`config.mk`:
```
export PLATFORM = ihp-sg13g2
export DESIGN_NAME = bcd_down_counter
export DESIGN_NICKNAME = d
export VERILOG_FILES = /design/src/rtl/bcd_down_counter.sv
export SDC_FILE = /design/constraint.sdc
export NUM_CORES = 1
export LEC_CHECK = 0
export ABC_AREA = 1
export BUFFER_PORTS_ARGS = -buffer_cell sg13g2_buf_2
export CORE_AREA = 18 18 81 84
export DETAILED_ROUTE_END_ITERATION = 10
export DIE_AREA = 0 0 99 102
export PLACE_DENSITY_LB_ADDON = 0.3
export SKIP_CTS_REPAIR_TIMING = 1
export SLEW_MARGIN = 20
export SYNTH_ARGS = -nofsm -noshare
export SYNTH_HDL_FRONTEND = slang
export SYNTH_SLANG_ARGS = --single-unit
```
`constraint.sdc`:
```
create_clock -name clk -period 1.25 [get_ports clk]
set_input_delay 0.1875 -clock clk [delete_from_list [all_inputs] [get_ports clk]]
set_output_delay 0.1875 -clock clk [all_outputs]
set_load 0.05 [all_outputs]
```
`src/rtl/bcd_down_counter.sv`:
```
// Multi-digit BCD countdown timer with preset load and a one-cycle done pulse.
// Optional feature macro: AUTO_RELOAD_EN (reload the preset when leaving DONE).
module bcd_down_counter #(
   parameter int DIGITS = 2
) (
   input  logic                  clk,
   input  logic                  rst,
   input  logic                  load,
   input  logic [4*DIGITS-1:0]   din,
   input  logic                  x,
   output logic [4*DIGITS-1:0]   q,
   output logic                  zero,
   output logic                  busy,
   output logic                  done,
   output logic [1:0]            state_dbg
);

   localparam int W = 4 * DIGITS;

   typedef enum logic [1:0] {
      IDLE = 2'd0,
      RUN  = 2'd1,
      DONE = 2'd2
   } state_t;

   state_t         state;
   state_t         state_next;
   logic [W-1:0]   q_next;
   logic [W-1:0]   din_clamped;
   logic [W-1:0]   q_dec;
   logic           borrow;
   logic           busy_next;
   logic           done_next;

`ifdef AUTO_RELOAD_EN
   logic [W-1:0]   reload_q;

   always_ff @(posedge clk or negedge rst) begin
      if (!rst) begin
         reload_q <= '0;
      end else if (load) begin
         reload_q <= din_clamped;
      end
   end
`endif

   // Non-decimal nibbles saturate to 9 so the count always stays valid BCD.
   always_comb begin
      din_clamped = '0;
      for (int i = 0; i < DIGITS; i++) begin
         din_clamped[4*i +: 4] = (din[4*i +: 4] > 4'd9) ? 4'd9 : din[4*i +: 4];
      end
   end

   // Ripple borrow: a zero digit under borrow becomes 9 and passes the borrow up.
   always_comb begin
      q_dec  = q;
      borrow = 1'b1;
      for (int i = 0; i < DIGITS; i++) begin
         if (borrow) begin
            if (q[4*i +: 4] == 4'd0) begin
               q_dec[4*i +: 4] = 4'd9;
            end else begin
               q_dec[4*i +: 4] = q[4*i +: 4] - 4'd1;
               borrow          = 1'b0;
            end
         end
      end
   end

   // State register
   always_ff @(posedge clk or negedge rst) begin
      if (!rst) begin
         state <= IDLE;
         q     <= '0;
         busy  <= 1'b0;
         done  <= 1'b0;
      end else begin
         state <= state_next;
         q     <= q_next;
         busy  <= busy_next;
         done  <= done_next;
      end
   end

   // Next-state logic
   always_comb begin
      state_next = state;
      q_next     = q;
      if (load) begin
         q_next     = din_clamped;
         state_next = (din_clamped != '0) ? RUN : DONE;
      end else begin
         case (state)
            IDLE: begin
               state_next = IDLE;
            end
            RUN: begin
               if (x) begin
                  q_next     = q_dec;
                  state_next = (q_dec == '0) ? DONE : RUN;
               end
            end
            DONE: begin
`ifdef AUTO_RELOAD_EN
               if (reload_q != '0) begin
                  q_next     = reload_q;
                  state_next = RUN;
               end else begin
                  state_next = IDLE;
               end
`else
               state_next = IDLE;
`endif
            end
            default: begin
               state_next = IDLE;
            end
         endcase
      end
   end

   // Output logic: busy/done are decoded from the next state so they are registered
   always_comb begin
      busy_next = (state_next == RUN);
      done_next = (state_next == DONE);
   end

   assign zero      = (q == '0);
   assign state_dbg = state;

endmodule

```
Word level (Yosys, flattened, before mapping)
Cells that the tools add are included.
- register bits: 12
- input port bits: 12
- output and inout port bits: 13
- logic and storage cells: 33
- add/sub/neg operators: 2
- order comparisons: 2
- eq/ne operators: 3
- muxes and demuxes: 14
- reduce and logical (&&, ||, !) cells: 8
- operator list (operator ; number):
    8-bit two-way mux ; 3
    4-bit two-way mux ; 5
    8-bit zero test ; 2
    2-bit two-way mux ; 5
    4-bit > comparator (second input constant) ; 2
    4-bit zero test ; 2
    8-bit nonzero test ; 1
    4-bit by 1-bit subtractor with 4-bit output (second input constant) ; 2
    2-bit by 1-bit == test with 1-bit output (second input constant) ; 2
    2-bit nonzero test ; 2
    2-bit == test (second input constant) ; 1
    2-bit AND reduction ; 1
    1-bit two-way mux ; 1

Longest topological paths before layout
Gate-level depths: netlist (run 1).
- word-level depth: 9
- gate-level depth with buffers: 10
- depth with buffers taken out: 10

Worst setup path before layout (run 1)
OpenSTA, ideal clock, no wires.
- path kind: flip-flop to output port
- start point: register q[0]
- end point: output zero
- arrival: 1.105 ns
- path slack: -0.043 ns
- stages on the path, launching flop included: 8
- path through: dfrbpq_1 -> nor2_2 -> nand3_1 -> nor2_2 -> nand2b_2 -> nor2_2 -> nand2b_2 -> inv_1
- longest elaborated chain between the ends: 1
- RTL lines (item ; RTL line ; RTL):
    start: declaration ; 11 ; output logic [4*DIGITS-1:0] q,
    start signal: assignment ; 80 ; q <= q_next;
    8-bit zero test ; 129 ; assign zero = (q == '0);
    end: declaration ; 12 ; output logic zero,
Every way passes these cells.

Worst setup path after layout (run 1)
- start point: register q[1]
- end point: output zero
Same word-level chain as after synthesis.

==> results.cfg, run 1 <==
[timing]
skew_ns = 0.000310
drv_fanout = 0
finalSetupViolCount = 0
maxClockFrequency_ghz = 0.805
slew_violations = 0
slew_at_the_pin_closest_to_its_max_slew_limit_ns = 0.258
final_critical_path_share_of_the_clock_period_pct = 99.4
final-hold-violation-count = 0
timing.hold.ws_ns = 0.242
worst_slew_margin_rel_pct = 89.7
period_minus_slack_ns = 1.24
rsz0062_at_grt = yes

[synth]
postSynthNetCount = 104
post_synth_instance_area_sq_um = 1220
synthDistinctLibCells = 21
synth_area_per_cell_sq_um = 13.2
synth.ff_latch_count = 10
synth_sequential_area_ratio_pct = 40.2
postSynthCellCount = 92
ys_warn_count = 1

[pwr]
worst_ir_drop_vdd_v = 0.00486
p_per_area_nw_per_um2 = 584
leakage_nw = 156
fin_total_pwr_mw = 0.923

[clock_network]
insertion_delay_ns = 0.16
clock_sinks = 10
cts.clk_slew.worst_paths_ns = 0.06
buffers_from_clock_root_to_sink_at_most = 2
ctsRootBufferMaster = buf_2
cts_inserted_buffers = 3
cts_tree = done
cts-htree-levels = 1

[critical_path]
timing.critical_path.from_type = flip-flop
worst-r2r-setup-slack_ns = 0.03
critical_path.n_buffers_inverters = 2
timing.critical_path.slowest_stage_cell = dfrbpq_2
crit_family = simple AND/OR/NAND/NOR gates
critical_path.cell_chain = nor2_2 -> nand3_1 -> nor2_2 -> nand2b_2 -> nor2_2 -> nand2b_2 -> inv_2 -> buf_8
arr_time_crit_path_ns = 1.05
path_class = reg2out
cp_common_cell = nor2_2
critical_path_peak_fanout = 4
critPathMaxStageDelay_ns = 0.21
crit_required_ns = 1.06
critPathCaptureType = output port

[run_status]
run_status = completed

[floorplan]
number_of_top_level_pins = 25
row_count = 17
initial_utilization_pct = 30.4
design.core.area_sq_um = 4010
die_height_microns = 102
tapCellCount = 0
floorplan.die_area_sq_um = 10100
die_width_microns = 99

[route]
routed_wire_length_per_instance_microns = 20.8
detail-route-antenna-nets = 0
first_pass_iters = 4
detail_route.wirelength_microns = 2750
drt_drc_violations_left = 0
detailedRoute.firstIterationViolations = 56
routed-via-count = 718
vias_per_cell = 5.44

[final_layout]
most_frequent_cells_in_the_layout = 27 x buf_2, 15 x buf_1, 12 x nand2_1, 9 x nor2_1
diodes = 0
layout-drive-gt1-share_pct = 31.1
layout_commonest_cell = buf_2
stdcell_count = 132
postLayoutCoreUtil_pct = 39.4
nets_final = 146
area.growth.synth_to_final_pct = 29.8
design_area_sq_um = 1580

[placed_design]
dpl_cell_area_sq_um = 1450
gpl.final_weighted_congestion = 0.508
portBuffers = 24
dpl.hpwl_microns = 2140
numPlacedInstances = 118

[global_routing]
grt.total_usage_pct = 3.86
grt_overflow_total = 0
wire_length_of_the_first_global_routing_pass_microns = 4260
antenna_found_initial = 0
grt_pass1_vias = 708
grt_start_max_net_pins = 8

[worst_hold_path]
worstHoldPathType = in2reg

[flow_run]
max_cap_viol_count = 0
-- routing by layer --
| metal | vias to the layer above | share of wire [%] | wire, microns | GRT usage [%] |
|---|---|---|---|---|
| Metal1 | 391 | - | - | - |
| Metal4 | 0 | 2.1 | 58 | 0 |
| Metal2 | 315 | 53 | 1460 | 9.64 |
| Metal3 | 12 | 45 | 1230 | 6.13 |
| Metal5 | - | 0 | 0 | 0 |
-- stage by stage --
step	TNS, ns	setup WS [ns]
2_1_floorplan	0	0.0167
3_3_place_gp	0	0.119
3_5_place_dp	0	0.0787
4_1_cts	-0.129	-0.129
5_1_grt	-0.250	-0.0862
6_report	0	0.00775
-- state kept, by name, indices dropped and copies added (netlist names) --
signal	flops
q	8
state_dbg	2
-- Yosys cell counts (all sizes together) --
cell type  instances  area (sq um)
or2                1          9.07
inv               11          61.7
nand4              1          10.9
a22oi              2          21.7
nor2              14           120
nand3b             2          25.4
xnor2              5          72.6
and2               1          9.07
buf                3          21.8
dfrbpq            10           490
nand2             13          98.0
nor4               2          21.8
nand2b             3          38.1
nand3              6          54.4
o21ai              7          63.5
nor3               3          27.2
a21oi              8          72.6
-- worst min-delay path, delay by kind of cell --
family | cells | cell delay (ns)
buf+inv | 1 | 0.06
compound gates | 2 | 0.13
-- power by group --
group	total, mW	switching, mW	internal [mW]
sequential	0.514	0.0308	0.483
combinational	0.292	0.184	0.108
clock	0.116	0.0685	0.0478
-- final timing paths --
path                       cells past startpoint        startpoint                     end
setup / recovery                               8  q[1]$_DFFE_PN0P_                    zero
hold / removal                                 3            din[1]        q[1]$_DFFE_PN0P_
setup reg to reg                              11  q[1]$_DFFE_PN0P_  state_dbg[0]$_DFF_PN0_
hold reg to reg                                2  q[3]$_DFFE_PN0P_        q[3]$_DFFE_PN0P_
max in group asynchronous                      2               rst  state_dbg[1]$_DFF_PN0_
min in group asynchronous                      1               rst        q[0]$_DFFE_PN0P_
-- area by class of cell --
| type | count | area, sq um |
|---|---|---|
| clock buffers | 3 | 27.2 |
| flip-flops and latches | 10 | 494 |
| fillers | 279 | 2430 |
| repair buffers | 40 | 350 |
| inverters | 11 | 65.3 |
| multi-input cells | 68 | 644 |
-- logic make-up (layout without fill, tap and decap cells) --
family / count (synthesis) / in the layout / share of synthesized area [%]
simple gates: 46 / 46 / 34.0
flops: 10 / 10 / 40.2
xor+xnor: 5 / 5 / 5.96
buf+inv: 14 / 54 / 6.86
compound gates: 17 / 17 / 13.0
No activity file was read; power rests on OpenSTA's default activity.
==> inputs of run 2 (changes only) <==
Settings changed: CTS_BUF_LIST set to sg13g2_buf_4.
==> run 2 against run 1 <==
Net effect:
- the run now ends with negative setup slack unresolved
- sequential share of layout area decreased by 0.079 points
- combinational power about the same
- sequential cell count unchanged
- register-to-register slack hardly changed
- critical endpoint unchanged
- largest power group unchanged
- highest routed layer unchanged
==> results.cfg, run 2 (synthesized netlist as in run 1, its figures left out) <==
[clock_network]
insertion_delay_ns = 0.17
cts_tree = done
cts_inserted_buffers = 3
cts-htree-levels = 1
ctsRootBufferMaster = buf_4
buffers_from_clock_root_to_sink_at_most = 2
clock_sinks = 10
cts.clk_slew.worst_paths_ns = 0.04

[critical_path]
critical_path_peak_fanout = 4
critPathCaptureType = output port
timing.critical_path.from_type = flip-flop
path_class = reg2out
critical_path.cell_chain = nor2_2 -> nand3_1 -> nor2_2 -> nand2b_2 -> nor2_2 -> nand2b_2 -> inv_2 -> buf_8
timing.critical_path.slowest_stage_cell = dfrbpq_2
critPathMaxStageDelay_ns = 0.20
cp_common_cell = nor2_2
crit_required_ns = 1.06
arr_time_crit_path_ns = 1.10

[final_layout]
layout-drive-gt1-share_pct = 30.0
largest-register = q
diodes = 0
largest_reg_flops = 8
area.growth.synth_to_final_pct = 29.7
layout_commonest_cell = buf_2
nets_final = 144
most_frequent_cells_in_the_layout = 24 x buf_2, 13 x buf_1, 12 x nand2_1
postLayoutCoreUtil_pct = 39.4
design_area_sq_um = 1580

[timing]
skew_ns = 0.000343
slew_violations = 0
period_minus_slack_ns = 1.29
rsz0062_at_grt = yes
finalSetupViolCount = 1
worst_slew_margin_rel_pct = 89.7
final_critical_path_share_of_the_clock_period_pct = 103
final-hold-violation-count = 0
final.setup.worst_slack_ns = -0.0353
slew_at_the_pin_closest_to_its_max_slew_limit_ns = 0.258
drv_fanout = 0
maxClockFrequency_ghz = 0.778

[global_routing]
grt.busiest_layer = Metal2
grt_use_metal2_pct = 9.78
grt_use_metal3_pct = 6.13
grt_start_max_net_pins = 8
grt_overflow_total = 0
wire_length_of_the_first_global_routing_pass_microns = 4290
globalRoutemetal4Util_pct = 0
grt_pass1_vias = 703
grt.total_usage_pct = 3.89
antenna_found_initial = 0

[worst_hold_path]
worstHoldPathType = in2async

[placed_design]
gpl.final_weighted_congestion = 0.508
dpl_cell_area_sq_um = 1450
dpl.hpwl_microns = 2140
worst_setup_slack_before_clock_tree_synthesis_ns = 0.0787
portBuffers = 24

[route]
routed_wire_length_per_instance_microns = 20.7
first_pass_iters = 4
routed-wl-metal3_microns = 1210
wl_metal4_microns = 81
detailedRoute.firstIterationViolations = 47
metal2Wirelength_microns = 1400
detail-route-antenna-nets = 0
vias_per_cell = 5.46
drt_drc_violations_left = 0
routed-via-count = 710
detail_route.wirelength_microns = 2700

[floorplan]
die_height_microns = 102
number_of_top_level_pins = 25
tapCellCount = 0
floorplan.die_area_sq_um = 10100
die_width_microns = 99
design.core.area_sq_um = 4010
row_count = 17
initial_utilization_pct = 30.4

[run_status]
violated_checks = negative setup slack
run_status = finished, violations left

[pwr]
leakage_nw = 156
worst_ir_drop_vdd_v = 0.00536
p_per_area_nw_per_um2 = 612
fin_total_pwr_mw = 0.965

[flow_run]
max_cap_viol_count = 0
run 2: changes by cell type in the layout (fill, tap and decap cells not counted):
| cell | before | now |
|---|---|---|
| buf_2 | 27 | 24 |
| buf_4 | 0 | 3 |
| buf_1 | 15 | 13 |
| dfrbpq_1 | 8 | 9 |
| dfrbpq_2 | 2 | 1 |
| inv_1 | 8 | 9 |
| inv_2 | 3 | 2 |
run 2: cell type report:
type                       instances  area, sq um
fill                             278         2430
timing repair buffer              38          336
multi-input combinational         68          644
clock buffer                       3         43.5
sequential                        10          492
inverter                          11         63.5
run 2: where the power goes:
| group | switching, mW | internal (mW) |
|---|---|---|
| Clock | 0.0726 | 0.0881 |
| Sequential | 0.0299 | 0.484 |
| Combinational | 0.184 | 0.107 |
run 2: path summary, 6_finish.rpt:
path / start / depth (start not counted) / slack, ns / end
hold / removal: rst / 1 / 0.24 / q[0]$_DFFE_PN0P_
max in group asynchronous: rst / 2 / 0.78 / state_dbg[1]$_DFF_PN0_
min in group clk: din[1] / 3 / 0.24 / q[1]$_DFFE_PN0P_
setup reg to reg: q[1]$_DFFE_PN0P_ / 11 / 0.02 / state_dbg[0]$_DFF_PN0_
hold reg to reg: q[1]$_DFFE_PN0P_ / 2 / 0.35 / q[1]$_DFFE_PN0P_
setup / recovery: q[1]$_DFFE_PN0P_ / 8 / -0.04 / zero
run 2: metrics by stage:
step	hold slack, ns	cells	setup TNS, ns
final	0.243	130	-0.0353
after global routing	0.243	130	-0.318
after CTS	0.237	121	-0.111
after detailed placement	0.344	118	0
after global placement	0.341	118	0
after floorplan	0.285	92	0
run 2: layer usage:
layer / up-vias / part of all wire, %
Metal1: 388 / -
Metal2: 302 / 52
Metal3: 20 / 45
Metal4: 0 / 3.0
Metal5: - / 0
run 2: worst max-delay path, delay by kind of cell (launching register included):
| family | cells | cell delay, ns |
|---|---|---|
| flip-flops | 1 | 0.20 |
| AND/OR/NAND/NOR | 6 | 0.61 |
| buffers and inverters | 2 | 0.12 |
==> inputs of run 3 (changes only) <==
Settings changed: PLACE_DENSITY_LB_ADDON 0.3 to unset.
==> run 3 against run 2 <==
Net effect:
- the flow now finishes without violations
- hold slack got worse by 0.049 ns
- clock skew barely moved
- setup slack improved by 0.054 ns
- maximum frequency rose by 4.4%
- combinational power fell by 2%
- cell area fell by 2.9%
- clock power fell by 4%
- sequential power barely moved
- largest power group unchanged
- highest routed layer unchanged
==> results.cfg, run 3 (synthesized netlist as in run 1, its figures left out) <==
[timing]
finalSetupViolCount = 0
skew_ns = 0.000392
worst_slew_margin_rel_pct = 90.0
slew_at_the_pin_closest_to_its_max_slew_limit_ns = 0.252
final-hold-violation-count = 0
drv_fanout = 0
period_minus_slack_ns = 1.23
final_critical_path_share_of_the_clock_period_pct = 98.5
maxClockFrequency_ghz = 0.812
slew_violations = 0
timing.hold.ws_ns = 0.194
rsz0062_at_grt = yes

[critical_path]
timing.critical_path.from_type = flip-flop
path_class = reg2out
critPathCaptureType = output port
critPathMaxStageDelay_ns = 0.20
critical_path.cell_chain = nor2_2 -> nand3_1 -> nor2_2 -> nand2b_2 -> nor2_2 -> nand2b_2 -> inv_2 -> buf_8
worst-r2r-setup-slack_ns = 0.12
critical_path_peak_fanout = 4
cp_common_cell = nor2_2
arr_time_crit_path_ns = 1.04
timing.critical_path.slowest_stage_cell = dfrbpq_2
r2r_cells = 9
regToRegStartpoint = q[1]$_DFFE_PN0P_
crit_required_ns = 1.06
crit-reg2reg-capture = state_dbg[1]$_DFF_PN0_
critical_path.startpoint = q[1]$_DFFE_PN0P_

[final_layout]
nets_final = 138
layout-drive-gt1-share_pct = 30.6
final.fill_count = 271
area.growth.synth_to_final_pct = 25.9
diodes = 0
largest-register = q
largest_reg_flops = 8
most_frequent_cells_in_the_layout = 23 x buf_2, 12 x nand2_1, 9 x inv_1, 9 x nor2_1, 9 x dfrbpq_1
layout_commonest_cell = buf_2

[global_routing]
antenna_found_initial = 0
grt_overflow_total = 0
grt_pass1_vias = 721
wire_length_of_the_first_global_routing_pass_microns = 4290
grt.total_usage_pct = 3.87
grt_start_max_net_pins = 9

[route]
vias_per_cell = 5.60
drt_drc_violations_left = 0
detail_route.wirelength_microns = 2620
routed_wire_length_per_instance_microns = 21.1
first_pass_iters = 4
detail-route-antenna-nets = 0
detailedRoute.firstIterationViolations = 37
routed-via-count = 695

[pwr]
worst_ir_drop_vdd_v = 0.00166
clkPwrFrac_pct = 16.3
p_per_area_nw_per_um2 = 622
p_int_mw = 0.673
power.combinational.fraction_pct = 29.8
leakage_nw = 160
power_switching_mw = 0.281
power.share.switching_pct = 29.4
seq_power_share_pct = 53.9
fin_total_pwr_mw = 0.954

[placed_design]
dpl.hpwl_microns = 2190
portBuffers = 24
gpl.final_weighted_congestion = 0.492

[clock_network]
cts_tree = done
clock_sinks = 10
buffers_from_clock_root_to_sink_at_most = 2
cts.clk_slew.worst_paths_ns = 0.04
insertion_delay_ns = 0.17
cts_inserted_buffers = 3
cts-htree-levels = 1
ctsRootBufferMaster = buf_4

[floorplan]
die_height_microns = 102
row_count = 17
tapCellCount = 0
initial_utilization_pct = 30.4
die_width_microns = 99
number_of_top_level_pins = 25
floorplan.die_area_sq_um = 10100
design.core.area_sq_um = 4010

[worst_hold_path]
worstHoldPathType = in2async

[run_status]
run_status = completed

[flow_run]
max_cap_viol_count = 0
run 3: metrics by stage:
| stage | instances | utilization, % | setup TNS [ns] | area, sq um | setup slack [ns] |
|---|---|---|---|---|---|
| 2_1_floorplan | 92 | - | 0 | 1220 | 0.0167 |
| 3_3_place_gp | 118 | 36.2 | 0 | 1450 | 0.158 |
| 3_5_place_dp | 118 | 36.2 | 0 | 1450 | 0.117 |
| 4_1_cts | 121 | 37.3 | -0.0712 | 1500 | -0.0712 |
| 5_1_grt | 124 | 38.2 | -0.0703 | 1530 | -0.0703 |
| 6_report | 124 | 38.2 | 0 | 1530 | 0.0188 |
run 3: area by class of cell:
type / count / area [sq um] / share of cell area [%]
Clock buffer: 3 / 43.5 / 2.84
Inverter: 11 / 63.5 / 4.14
Sequential cell: 10 / 492 / 32.1
Timing Repair Buffer: 32 / 290 / 18.9
Multi-Input combinational cell: 68 / 644 / 42.0
run 3: worst max-delay path by stage:
stage	slack (ns)	to
global placement	0.16	zero
finish	0.02	zero
CTS	-0.07	zero
detailed placement	0.12	zero
global route	-0.07	zero
floorplan	0.02	zero
run 3: worst max-delay path, delay by kind of cell (launching register included):
| family | cells | cell delay, ns |
|---|---|---|
| flip-flops | 1 | 0.20 |
| buffers and inverters | 2 | 0.12 |
| AND/OR/NAND/NOR | 6 | 0.56 |
run 3: per-layer routing:
metal	GRT usage (%)	vias to the layer above	wire (microns)
Metal5	0	-	0
Metal4	0	0	71
Metal3	6.02	7	1180
Metal2	9.83	314	1370
Metal1	-	374	-
run 3: power groups by stage:
stage | Clock (mW) | Sequential, mW | Combinational (mW)
floorplan | 0 | 0.593 | 0.112
global placement | 0 | 0.517 | 0.273
detailed placement | 0 | 0.517 | 0.276
CTS | 0.161 | 0.513 | 0.277
global route | 0.175 | 0.518 | 0.309
finish | 0.155 | 0.514 | 0.284
